### config.mk
export PLATFORM = ihp-sg13g2
export DESIGN_NAME = remote_update_ctrl
export DESIGN_NICKNAME = d
export VERILOG_FILES = /design/src/rtl/remote_update_pkg.sv /design/src/rtl/remote_update_ctrl_wdt.sv /design/src/rtl/remote_update_ctrl.sv
export SDC_FILE = /design/constraint.sdc
export NUM_CORES = 1
export LEC_CHECK = 0
export BUFFER_PORTS_ARGS = -buffer_cell sg13g2_buf_4
export CORE_MARGIN = 25
export CORE_UTILIZATION = 53
export CTS_BUF_LIST = sg13g2_buf_4 sg13g2_buf_8
export DETAILED_ROUTE_END_ITERATION = 10
export GPL_ROUTABILITY_DRIVEN = 0
export GPL_TIMING_DRIVEN = 0
export PLACE_DENSITY = 0.86
export SLEW_MARGIN = 20
export SYNTH_ARGS = -nofsm -noshare
export SYNTH_HDL_FRONTEND = slang
export SYNTH_HIERARCHICAL = 1
export SYNTH_SLANG_ARGS = --single-unit
### constraint.sdc
create_clock -name clk -period 2.25 [get_ports clk]
set_clock_uncertainty 0.1 [all_clocks]
set_input_delay 0.45 -clock clk [delete_from_list [all_inputs] [get_ports clk]]
set_output_delay 0.45 -clock clk [all_outputs]
set_load 0.05 [all_outputs]
### src/rtl/remote_update_pkg.sv
// Shared types and widths for the remote-update command sequencer.
package remote_update_pkg;

    localparam int RU_DATA_W  = 24;
    localparam int RU_PARAM_W = 3;
    localparam int RU_SRC_W   = 2;

    typedef enum logic [1:0] {
        OP_READ_PARAM  = 2'd0,
        OP_WRITE_PARAM = 2'd1,
        OP_RECONFIG    = 2'd2,
        OP_RSVD        = 2'd3
    } ru_op_e;

    typedef enum logic [2:0] {
        ST_IDLE,
        ST_ISSUE,
        ST_WAIT_BUSY,
        ST_WAIT_DONE,
        ST_RESP,
        ST_RECONF
    } ru_state_e;

endpackage

### src/rtl/remote_update_ctrl_wdt.sv
// Watchdog kick generator: toggles kick every KICK_CYCLES enabled cycles.
module ru_wdt_kick #(
    parameter int unsigned KICK_CYCLES = 1000000
) (
    input  logic clk,
    input  logic rst,
    input  logic en,
    output logic kick
);

    localparam int CNT_W = (KICK_CYCLES > 1) ? $clog2(KICK_CYCLES) : 1;
    localparam logic [CNT_W-1:0] CNT_LAST = CNT_W'(KICK_CYCLES - 1);

    logic [CNT_W-1:0] cnt;

    always_ff @(posedge clk or posedge rst) begin
        if (rst) begin
            cnt  <= '0;
            kick <= 1'b0;
        end else if (en) begin
            if (cnt == CNT_LAST) begin
                cnt  <= '0;
                kick <= ~kick;
            end else begin
                cnt <= cnt + 1'b1;
            end
        end
    end

endmodule

### src/rtl/remote_update_ctrl.sv
// Command sequencer for altera_remote_update_core.
// Define REMOTE_UPDATE_WDT_EN to let this block own the watchdog kick.
module remote_update_ctrl
    import remote_update_pkg::*;
#(
    parameter int unsigned           BUSY_TIMEOUT    = 1024,
    parameter logic [RU_DATA_W-1:0]  RECONFIG_KEY    = 24'hA5C3E1,
    parameter int unsigned           RECONFIG_HOLD   = 16,
    parameter int unsigned           WDT_KICK_CYCLES = 1000000
) (
    input  logic                  clk,
    input  logic                  rst,
    input  logic                  cmd_valid,
    output logic                  cmd_ready,
    input  logic [1:0]            cmd_op,
    input  logic [RU_PARAM_W-1:0] cmd_param,
    input  logic [RU_SRC_W-1:0]   cmd_src,
    input  logic [RU_DATA_W-1:0]  cmd_data,
    output logic                  rsp_valid,
    output logic [RU_DATA_W-1:0]  rsp_data,
    output logic                  rsp_err,
    output logic                  ru_read_param,
    output logic                  ru_write_param,
    output logic [RU_PARAM_W-1:0] ru_param,
    output logic [RU_SRC_W-1:0]   ru_read_source,
    output logic [RU_DATA_W-1:0]  ru_data_in,
    output logic                  ru_reconfig,
    output logic                  ru_reset_timer,
    input  logic                  ru_busy,
    input  logic [RU_DATA_W-1:0]  ru_data_out
);

    localparam int TO_W = (BUSY_TIMEOUT > 1) ? $clog2(BUSY_TIMEOUT) : 1;
    localparam int HOLD_W = $clog2(RECONFIG_HOLD + 1);
    localparam logic [TO_W-1:0] TO_LAST = TO_W'(BUSY_TIMEOUT - 1);
    localparam logic [HOLD_W-1:0] HOLD_LAST = HOLD_W'(RECONFIG_HOLD - 1);

    if (BUSY_TIMEOUT < 2 || RECONFIG_HOLD < 1 || WDT_KICK_CYCLES < 1)
    begin : g_bad_cfg
        $error("remote_update_ctrl: invalid parameter value");
    end

    ru_state_e         state;
    ru_op_e            op;
    logic              is_read;
    logic [TO_W-1:0]   to_cnt;
    logic [HOLD_W-1:0] hold_cnt;

    assign op = ru_op_e'(cmd_op);

    always_ff @(posedge clk or posedge rst) begin
        if (rst) begin
            state          <= ST_IDLE;
            is_read        <= 1'b0;
            to_cnt         <= '0;
            hold_cnt       <= '0;
            cmd_ready      <= 1'b1;
            rsp_valid      <= 1'b0;
            rsp_data       <= '0;
            rsp_err        <= 1'b0;
            ru_read_param  <= 1'b0;
            ru_write_param <= 1'b0;
            ru_param       <= '0;
            ru_read_source <= '0;
            ru_data_in     <= '0;
            ru_reconfig    <= 1'b0;
        end else begin
            unique case (state)
                ST_IDLE: begin
                    if (cmd_valid && cmd_ready) begin
                        cmd_ready      <= 1'b0;
                        ru_param       <= cmd_param;
                        ru_read_source <= cmd_src;
                        ru_data_in     <= cmd_data;
                        is_read        <= (op == OP_READ_PARAM);
                        unique case (op)
                            OP_READ_PARAM: begin
                                ru_read_param <= 1'b1;
                                state         <= ST_ISSUE;
                            end
                            OP_WRITE_PARAM: begin
                                ru_write_param <= 1'b1;
                                state          <= ST_ISSUE;
                            end
                            OP_RECONFIG: begin
                                if (cmd_data == RECONFIG_KEY) begin
                                    ru_reconfig <= 1'b1;
                                    hold_cnt    <= '0;
                                    state       <= ST_RECONF;
                                end else begin
                                    rsp_valid <= 1'b1;
                                    rsp_err   <= 1'b1;
                                    rsp_data  <= '0;
                                    state     <= ST_RESP;
                                end
                            end
                            OP_RSVD: begin
                                rsp_valid <= 1'b1;
                                rsp_err   <= 1'b1;
                                rsp_data  <= '0;
                                state     <= ST_RESP;
                            end
                        endcase
                    end
                end
                ST_ISSUE: begin
                    ru_read_param  <= 1'b0;
                    ru_write_param <= 1'b0;
                    to_cnt         <= '0;
                    state          <= ST_WAIT_BUSY;
                end
                // Timeout wins if busy only shows up on the last allowed cycle.
                ST_WAIT_BUSY: begin
                    to_cnt <= to_cnt + 1'b1;
                    if (to_cnt == TO_LAST) begin
                        rsp_valid <= 1'b1;
                        rsp_err   <= 1'b1;
                        rsp_data  <= '0;
                        state     <= ST_RESP;
                    end else if (ru_busy) begin
                        state <= ST_WAIT_DONE;
                    end
                end
                ST_WAIT_DONE: begin
                    to_cnt <= to_cnt + 1'b1;
                    if (!ru_busy) begin
                        rsp_valid <= 1'b1;
                        rsp_err   <= 1'b0;
                        rsp_data  <= is_read ? ru_data_out : '0;
                        state     <= ST_RESP;
                    end else if (to_cnt == TO_LAST) begin
                        rsp_valid <= 1'b1;
                        rsp_err   <= 1'b1;
                        rsp_data  <= '0;
                        state     <= ST_RESP;
                    end
                end
                ST_RESP: begin
                    rsp_valid <= 1'b0;
                    rsp_err   <= 1'b0;
                    rsp_data  <= '0;
                    cmd_ready <= 1'b1;
                    state     <= ST_IDLE;
                end
                // Device reloads from here; only reset brings us back.
                ST_RECONF: begin
                    if (ru_reconfig) begin
                        if (hold_cnt == HOLD_LAST) begin
                            ru_reconfig <= 1'b0;
                        end else begin
                            hold_cnt <= hold_cnt + 1'b1;
                        end
                    end
                end
                default: begin
                    state <= ST_IDLE;
                end
            endcase
        end
    end

`ifdef REMOTE_UPDATE_WDT_EN
    logic wdt_en;

    assign wdt_en = (state != ST_RECONF);

    ru_wdt_kick #(
        .KICK_CYCLES(WDT_KICK_CYCLES)
    ) u_wdt (
        .clk (clk),
        .rst (rst),
        .en  (wdt_en),
        .kick(ru_reset_timer)
    );
`else
    assign ru_reset_timer = 1'b0;
`endif

endmodule

==> impl_results.md, run 1 <==
* Outcome: finished with violations
* Failing checks: max-fanout violations
* Worst r2r src: to_cnt[0]
* CTS tree: done
* R2R Setup Slk at 0.61 ns
* Most numerous cell in the Yosys netlist: dfrbpq_1
* Max cap viols at 0
* Post-route DRC at 0
* Post-CTS Setup Bufs at 0
* Die Ht at 160 um
* Row count at 28
* Synthesized flop and latch total at 78
* Die area at 25500 sq um
* Total number of yosys warnings at 3
* Rel. slew slack at 90.0%
* Setup ws final at 0.610 ns
* Share of post-route cells with drive strength above 1 at 31.3%
* CORE AREA at 11500 sq um
* Hold Startpoint: hold_cnt[4]
* CP required at 2.36 ns
* Vias at 2948
* Drt total wl at 14.9 mm
* Root Buffer: buf_4
* WL Metal2 at 8.62 mm
* Worst slack, placed at 0.312 ns
* LEAKAGE at 256 nW
* Via density at 6.19
* Critical Path Sink Type: flop
* Max Fanout on Critical Path at 8
* Setup-violating endpoint count in the final report at 0
* Final hold violations at 0
* Final min period at 1.64 ns
* Post-route cell area at 8660 sq um
* # hold bufs at CTS at 0
* Slew Viols, Final at 0
* First-pass GRT wire length at 22.6 mm
* H-Tree Depth at 4
* Net total in the final layout at 535
* Port Buffer Count at 117
* Hold Crit Class: flop to flop
* Pin count of the biggest net entering global routing at 17
* Peak supply drop at 8.13 mV
* Synth cell count leaders: dfrbpq_1 (78), and2_1 (30), mux2_1 (29)
* Syn avg cell area at 20.2 sq um
* Synth area leader: dfrbpq_1
* Reg2Reg Depth at 8
* PwrDens at 660 nW/um^2
* Worst Tran Pin Value at 0.251 ns
* DP Area at 8260 sq um
* Startpoint Class: flop
* Fin crit share at 72.9%
* Initial Util at 55.4%
* Vias in the first global route at 3051
* CTS max path bufs at 2
* WHS Endpoint: hold_cnt[4]
* Critical path class: flop to flop
* Worst skew pair latency at 0.33 ns
* Worst EP arrival at 1.75 ns
* Die X at 160 um
* Synth cell types at 32
* Metal4 wire len at 569 um
* GRT Total Usage at 8.00%
* Post-Syn Instances at 316
* Synthesized cell area at 6390 sq um
* RSZ-0062 raised after global routing: false
* CTS buffer count at 17
* Register area share after synthesis at 59.8%
* Ys flop type: dfrbpq_1
* Well-Tap Cells at 0
* IO Count at 119
* Antenna violations before repair at 0
* Syn Nets at 375
* Hold path depth at 2
* Top cell type's share of synthesized area at 59.8%
* Pre-antenna DRT Iters at 4
* Final Total Pwr at 5.72 mW
* Pins over their fanout limit at 1
* DR iter-0 viols at 210
* Setup TNS at 0 ns
* Crit Reg-Reg Endpoint: rsp_data[16]
* Max Fclk at 610 MHz
* Clock-pin slew on the worst setup and hold paths at 0.03 ns
* Post-route ant nets at 0
* Post-CTS resize count at 0
* Top cells by area, synth: dfrbpq_1 (60%), mux2_1 (8.2%), a21o_1 (5.2%), and2_1 (4.3%), o21ai_1 (4.0%)
* Area Growth Syn to Fin at 35.6%
* GR Overflow Total at 0
* Final Core Density at 75.1%
* N_diodes at 0
* Clock sink count at 78
* DP HPWL at 12.2 mm
* Metal3 WL at 5.66 mm
* Drt wl/cell at 31.3 um
[critical path, cell delays in order (launching register included)]
cell,delay (ns)
dfrbpq_1,0.25
and4_2,0.26
nand4_1,0.22
o21ai_1,0.11
a22oi_1,0.10
buf_4,0.12
buf_8,0.08
buf_1,0.14
a21o_1,0.15
[state kept, by name, indices dropped and copies added, names as in the netlist, 2 cells and up]
register	flops
hold_cnt	5
rsp_data	24
ru_data_in	24
ru_param	3
ru_read_source	2
state	3
to_cnt	10
[per-layer routing]
metal   vias to the layer above  global-route usage (%)  part of all wire [%]
Metal1                     1486                       -                     -
Metal2                     1369                    22.3                    58
Metal3                       88                    11.0                    38
Metal4                        5                       0                   3.8
Metal5                        -                       0                  0.24
[how the worst max path moves through the flow]
stage,from,endpoint,slack [ns],cells past startpoint
2_1_floorplan,rst,cmd_ready,0.14,1
3_3_place_gp,rst,ru_read_source[0],-0.38,2
3_5_place_dp,cmd_data[9],rsp_data[14],0.31,9
4_1_cts,to_cnt[0],rsp_data[16],0.60,8
5_1_grt,to_cnt[0],rsp_data[16],0.46,8
6_report,to_cnt[0],rsp_data[16],0.61,8
[power by group]
group          internal, mW  total, mW  switching [mW]
clock network         0.537      0.885           0.347
registers              2.57       2.79           0.219
logic                 0.838       2.04            1.20
total                  3.95       5.72            1.77
[area by class of cell]
class	instances	area [sq um]
fill	483	2870
clock inverter	2	10.9
inverter	11	61.7
timing repair buffer	141	1870
tie	1	7.26
clock buffer	17	392
sequential	78	3820
multi-input combinational	211	2330
buffer	15	167
[through the flow]
stage	hold slack, ns	cells
after floorplan	0.149	316
after global placement	0.164	433
after detailed placement	0.173	457
after CTS	0.182	476
after global routing	0.187	476
final	0.183	476
[kinds of logic (layout without fill, tap and decap cells)]
group	count (synthesis)	after routing	share of synthesized area, %
AOI/OAI and AO/OA	77	77	12.9
xor gates and xnor gates	1	1	0.227
buffers and inverters	26	186	3.58
DFF	78	78	59.8
muxes	29	29	8.24
other	1	1	0.114
and+or+nand+nor	104	104	15.1
[placed cells by master, fill, tap and decap left out, drive strengths merged]
cell,Yosys,layout
buf,15,173
dfrbpq,78,78
and2,30,30
mux2,29,29
o21ai,28,28
a21o,26,26
nand2,17,17
a21oi,13,13
inv,11,13
nor2,12,12
nand2b,10,10
a22oi,6,6
nor2b,6,6
or2,5,5
nand3,5,5
nand4,5,5
nor3,5,5
a221oi,4,4
nor4,4,4
and3,2,2
and4,2,2
xor2,1,1
nand3b,1,1
tielo,1,1
Power figures use the tool's default switching activity.
==> inputs of run 2 (changes only) <==
- clock period: 2.25 -> 1.6 ns (I/O delays scaled with it)
==> run 2 against run 1 <==
  * The flow still finishes with violations (max-fanout violations)
  * Global-route usage barely moved
  * Sequential power rose by 41%
  * Final area up 0.23%
  * Clock-buffer cell count unchanged
  * First-iteration DRC count down 30%
  * Combinational power grew 41%
  * Register-to-register slack worse by 0.51 ns
  * Core utilization increased by 0.17 points
  * Wire length shrank 1.3%
  * Setup slack lost 0.51 ns
  * Cell count increased by 0.42%
  * Sequential share of layout area fell by 0.081 points
  * Critical path type unchanged
==> impl_results.md, run 2 (same netlist as run 1, synthesis figures left out) <==
* Outcome: finished with violations (unchanged)
* Failing checks: max-fanout violations (unchanged)
* Max Fclk at 666 MHz (was 610 MHz)
* Max Fanout on Critical Path at 8 (unchanged)
* LEAKAGE at 260 nW (was 256 nW)
* H-Tree Depth at 4 (unchanged)
* Worst skew pair latency at 0.33 ns (about the same)
* CTS buffer count at 17 (unchanged)
* Pin count of the biggest net entering global routing at 17 (unchanged)
* DR iter-0 viols at 147 (was 210)
* Max cap viols at 0 (unchanged)
* Net total in the final layout at 537 (was 535)
* Hold Crit Class: input port to flop (was flop to flop)
* Port Buffer Count at 117 (unchanged)
* DP HPWL at 12.2 mm (about the same)
* Post-route ant nets at 0 (unchanged)
* GRT Total Usage at 7.95% (was 8.00%)
* Antenna violations before repair at 0 (unchanged)
* Critical Path Sink Type: flop (unchanged)
* Most common cell after layout, fill and taps aside: buf_4 (unchanged)
* Critical path class: flop to flop (unchanged)
* Vias at 2944 (was 2948)
* Root Buffer: buf_4 (unchanged)
* CP peak stage delay at 0.24 ns (was 0.26 ns)
* Vias in the first global route at 3143 (was 3051)
* PwrDens at 925 nW/um^2 (was 660 nW/um^2)
* CTS max path bufs at 2 (unchanged)
* Non-filler cells in the finished layout at 478 (was 476)
* Pre-antenna DRT Iters at 4 (unchanged)
* Fin crit share at 93.8% (was 72.9%)
* Final min period at 1.50 ns (was 1.64 ns)
* Setup-violating endpoint count in the final report at 0 (unchanged)
* Pins over their fanout limit at 1 (unchanged)
* Worst Hold Slack at 0.0694 ns (was 0.183 ns)
* Die X at 160 um (unchanged)
* GR Overflow Total at 0 (unchanged)
* Biggest regs: rsp_data: 24 flops, ru_data_in: 24 flops, to_cnt: 10 flops (unchanged)
* Clock sink count at 78 (unchanged)
* Worst EP arrival at 1.61 ns (was 1.75 ns)
* Via density at 6.16 (was 6.19)
* Peak supply drop at 23.8 mV (was 8.13 mV)
* Drt wl/cell at 30.7 um (was 31.3 um)
* Slowest CP cell: dfrbpq_1 (was and4_2)
* Rel. slew slack at 88.6% (was 90.0%)
* Slew Viols, Final at 0 (unchanged)
* Placed cell count at 457 (unchanged)
* Die Ht at 160 um (unchanged)
* Initial Util at 55.4% (unchanged)
* Post-route DRC at 0 (unchanged)
* Row count at 28 (unchanged)
* Worst Tran Pin Value at 0.286 ns (was 0.251 ns)
* Die area at 25500 sq um (unchanged)
* RSZ-0062 raised after global routing: false (unchanged)
* Share of post-route cells with drive strength above 1 at 31.8% (was 31.3%)
* IO Count at 119 (unchanged)
* CORE AREA at 11500 sq um (unchanged)
* Crit path cell chain: and4_2, nand4_1, o21ai_1, a22oi_1, buf_4, buf_8, buf_1, a21o_1 (unchanged)
* Drt total wl at 14.7 mm (was 14.9 mm)
* Well-Tap Cells at 0 (unchanged)
* CTS tree: done (unchanged)
* CP required at 1.71 ns (was 2.36 ns)
* Most frequent cells in the layout: buf_4 (121), dfrbpq_1 (77), buf_1 (33) (was buf_4 (121), dfrbpq_1 (78), buf_1 (32))
* # hold bufs at CTS at 0 (unchanged)
* Final Core Density at 75.3% (was 75.1%)
* Startpoint Class: flop (unchanged)
* N_diodes at 0 (unchanged)
* Clock-pin slew on the worst setup and hold paths at 0.03 ns (about the same)
* Final hold violations at 0 (unchanged)
* Area Growth Syn to Fin at 35.9% (was 35.6%)
* First-pass GRT wire length at 22.5 mm (was 22.6 mm)
## run 2: layout make-up
| cell class | instances | area (sq um) |
|---|---|---|
| sequential | 78 | 3820 |
| fill | 460 | 2850 |
| multi-input combinational | 211 | 2330 |
| timing repair buffer | 143 | 1890 |
| clock buffer | 17 | 392 |
| buffer | 15 | 167 |
| inverter | 11 | 63.5 |
| clock inverter | 2 | 10.9 |
| tie | 1 | 7.26 |
## run 2: worst max-delay path: cells and delay by family, from the launching register on
kind            cells  cell delay (ns)
simple gates        2             0.35
compound gates      3             0.35
buf+inv             3             0.34
flops               1             0.24
## run 2: where the power goes
part | switching (mW) | internal [mW]
logic | 1.68 | 1.19
clock network | 0.479 | 0.756
registers | 0.306 | 3.62
total | 2.47 | 5.56
## run 2: per-layer routing
layer	part of all wire [%]	wire length [um]	GRT usage, %	vias to the layer above
Metal4	1.9	281	0	0
Metal5	0	0	0	-
Metal2	59	8680	21.6	1381
Metal3	39	5730	11.3	67
Metal1	-	-	-	1496
## run 2: worst paths after layout
kind                        startpoint             to  slack, ns  depth (start not counted)
max                          to_cnt[1]    rsp_data[1]        0.1                          8
min                          cmd_valid      cmd_ready       0.07                          3
max reg2reg                  to_cnt[1]    rsp_data[1]        0.1                          8
min reg2reg                hold_cnt[4]    hold_cnt[4]       0.18                          2
max in group asynchronous          rst  ru_data_in[3]       0.60                          5
min in group asynchronous          rst      to_cnt[3]       0.24                          3
## run 2: timing repair
item,in CTS,in global routing
setup buffers,2,0
pin swaps,1,0
endpoints found under the hold margin,0,0
resized for setup,0,2
endpoints found under the setup margin,13,15
## run 2: stage by stage
stage / power (mW) / area, sq um / worst slack (ns) / setup TNS, ns
after floorplan: 5.67 / 6390 / 0.254 / 0
after global placement: 6.69 / 8090 / -0.0291 / -1.03
after detailed placement: 6.83 / 8260 / -0.190 / -2.85
after CTS: 8.08 / 8680 / 0.0784 / 0
after global routing: 8.38 / 8680 / 0.00425 / 0
final: 8.03 / 8680 / 0.0996 / 0
==> inputs of run 3 (changes only) <==
--- a/config.mk
+++ b/config.mk
@@ -13,5 +13,5 @@
 export GPL_ROUTABILITY_DRIVEN = 0
 export GPL_TIMING_DRIVEN = 0
-export PLACE_DENSITY = 0.86
+export PLACE_DENSITY = 0.91
 export SLEW_MARGIN = 20
 export SYNTH_ARGS = -nofsm -noshare
==> constraint.sdc (replaced) <==
create_clock -name clk -period 1.6 [get_ports clk]
set_clock_uncertainty 0.1 [all_clocks]
set_input_delay 0.32 -clock clk [delete_from_list [all_inputs] [get_ports clk]]
set_output_delay 0.32 -clock clk [all_outputs]
set_load 0.01 [all_outputs]
==> run 3 against run 2 <==
  * The flow still finishes with violations (max-fanout violations)
  * Register-to-register slack lost 0.03 ns
  * Critical path depth did not move
  * Cell count up 0.42%
  * Sequential power about the same
  * Wire length grew 1.5%
  * Non-clock buffer count rose by 2
  * Largest cell class unchanged
  * Highest routed layer unchanged
==> impl_results.md, run 3 (same netlist as run 1, synthesis figures left out) <==
* Outcome: finished with violations (unchanged)
* Failing checks: max-fanout violations (unchanged)
* Post-route ant nets at 0 (unchanged)
* Pin count of the biggest net entering global routing at 17 (unchanged)
* PwrDens at 833 nW/um^2 (was 925 nW/um^2)
* DR iter-0 viols at 195 (was 147)
* Worst EP arrival at 1.65 ns (was 1.61 ns)
* Fin crit share at 95.7% (was 93.8%)
* Die X at 160 um (unchanged)
* CP bufs+invs at 3 (unchanged)
* Final hold violations at 0 (unchanged)
* Rel. slew slack at 88.9% (was 88.6%)
* Max Fanout on Critical Path at 8 (unchanged)
* Well-Tap Cells at 0 (unchanged)
* CTS max path bufs at 2 (unchanged)
* Drt wl/cell at 31.1 um (was 30.7 um)
* Worst Tran Pin Value at 0.278 ns (was 0.286 ns)
* IO Count at 119 (unchanged)
* LEAKAGE at 257 nW (was 260 nW)
* Metal4 wire len at 263 um (was 281 um)
* Slew Viols, Final at 0 (unchanged)
* Fill cell count at 465 (was 460)
* Root Buffer: buf_4 (unchanged)
* Die Ht at 160 um (unchanged)
* CP peak stage delay at 0.23 ns (was 0.24 ns)
* H-Tree Depth at 4 (unchanged)
* Most frequent cells in the layout: buf_4 (121), dfrbpq_1 (77), buf_1 (33) (unchanged)
* Share of post-route cells with drive strength above 1 at 32.5% (was 31.8%)
* Final min period at 1.53 ns (was 1.50 ns)
* Slowest CP cell: dfrbpq_1 (unchanged)
* Startpoint Class: flop (unchanged)
* Final Core Density at 75.6% (was 75.3%)
* Worst skew pair latency at 0.33 ns (about the same)
* Critical Path Sink Type: flop (unchanged)
* GR Overflow Total at 0 (unchanged)
* N_diodes at 0 (unchanged)
* Max Fclk at 653 MHz (was 666 MHz)
* Pins over their fanout limit at 1 (unchanged)
* Area Growth Syn to Fin at 36.4% (was 35.9%)
* # hold bufs at CTS at 0 (unchanged)
* Post-route DRC at 0 (unchanged)
* Peak supply drop at 8.49 mV (was 23.8 mV)
* Port Buffer Count at 117 (unchanged)
* Die area at 25500 sq um (unchanged)
* CTS buffer count at 17 (unchanged)
* Clock sink count at 78 (unchanged)
* Max cap viols at 0 (unchanged)
* Initial Util at 55.4% (unchanged)
* CORE AREA at 11500 sq um (unchanged)
* GRT Total Usage at 7.81% (was 7.95%)
* CP delay by family, top: simple AND/OR/NAND/NOR gates (unchanged)
* Critical path class: flop to flop (unchanged)
* Antenna violations before repair at 0 (unchanged)
* Setup-violating endpoint count in the final report at 0 (unchanged)
* Clock-pin slew on the worst setup and hold paths at 0.03 ns (about the same)
* Via density at 6.19 (was 6.16)
* Biggest regs: rsp_data: 24 flops, ru_data_in: 24 flops, to_cnt: 10 flops (unchanged)
* Most common cell after layout, fill and taps aside: buf_4 (unchanged)
* Hold Crit Class: input port to flop (unchanged)
* Crit path cell chain: and4_2, nand4_1, o21ai_1, a22oi_1, buf_4, buf_8, buf_2, a21o_1 (was and4_2, nand4_1, o21ai_1, a22oi_1, buf_4, buf_8, buf_1, a21o_1)
* Net total in the final layout at 539 (was 537)
* CTS tree: done (unchanged)
* Vias in the first global route at 3034 (was 3143)
* Pre-antenna DRT Iters at 4 (unchanged)
* CP required at 1.72 ns (was 1.71 ns)
* Row count at 28 (unchanged)
* Final Total Pwr at 7.26 mW (was 8.03 mW)
* Drt total wl at 14.9 mm (was 14.7 mm)
* WL Metal2 at 9.11 mm (was 8.68 mm)
* Vias at 2972 (was 2944)
* First-pass GRT wire length at 22.4 mm (was 22.5 mm)
* DP HPWL at 12.2 mm (about the same)
* Metal3 WL at 5.53 mm (was 5.73 mm)
[run 3: changes by cell type in the layout (fill, tap and decap cells not counted), sizes merged]
cell  before  now
buf      175  177
[run 3: layer usage]
layer | vias up | track usage (%) | share of wire [%]
Metal1 | 1489 | - | -
Metal2 | 1404 | 22.3 | 61
Metal3 | 79 | 10.3 | 37
Metal4 | 0 | 0 | 1.8
Metal5 | - | 0 | 0
[run 3: report_power, final]
group	switching, mW	total [mW]	internal (mW)
Clock	0.488	1.24	0.756
Combinational	0.912	2.08	1.17
Sequential	0.316	3.94	3.62
Total	1.72	7.26	5.54
[run 3: tightest hold or removal path, stage by stage]
cell     delay [ns]
buf_4          0.06
nand2_1        0.03
a22oi_1        0.05
[run 3: final cells by class]
type	count	area [sq um]	area share, %
inverters	11	63.5	0.729
plain buffers	15	167	1.92
tie cells	1	7.26	0.0833
flip-flops and latches	78	3820	43.9
clock buffers	17	392	4.50
clock inverters	2	10.9	0.125
multi-input cells	211	2340	26.9
repair buffers	145	1910	21.9
[run 3: path summary, 6_finish.rpt]
check                              start                end  slack (ns)  depth (start not counted)
hold reg to reg            ru_read_param      ru_read_param        0.19                          2
min in group asynchronous            rst          to_cnt[7]        0.23                          3
setup reg to reg               to_cnt[1]       rsp_data[10]        0.07                          8
setup / recovery               to_cnt[1]       rsp_data[10]        0.07                          8
max in group asynchronous            rst  ru_read_source[1]        0.43                          6
hold / removal                 cmd_valid          cmd_ready        0.07                          3
[run 3: timing repair]
item | CTS | global route
setup buffers | 0 | 3
endpoints found under the setup margin | 11 | 16
cloned | 0 | 0
gates resized for setup | 1 | 5
pin swaps | 1 | 0
[run 3: through the flow]
step | cell area (sq um) | cells | setup slack (ns) | TNS (ns) | hold WS [ns]
CTS | 8680 | 477 | 0.00693 | 0 | 0.0633
floorplan | 6390 | 316 | 0.256 | 0 | 0.149
global placement | 8090 | 433 | -0.0216 | -0.563 | 0.162
global route | 8710 | 480 | -0.00671 | -0.00843 | 0.0520
finish | 8710 | 480 | 0.0690 | 0 | 0.0698
detailed placement | 8270 | 458 | -0.205 | -3.06 | 0.176
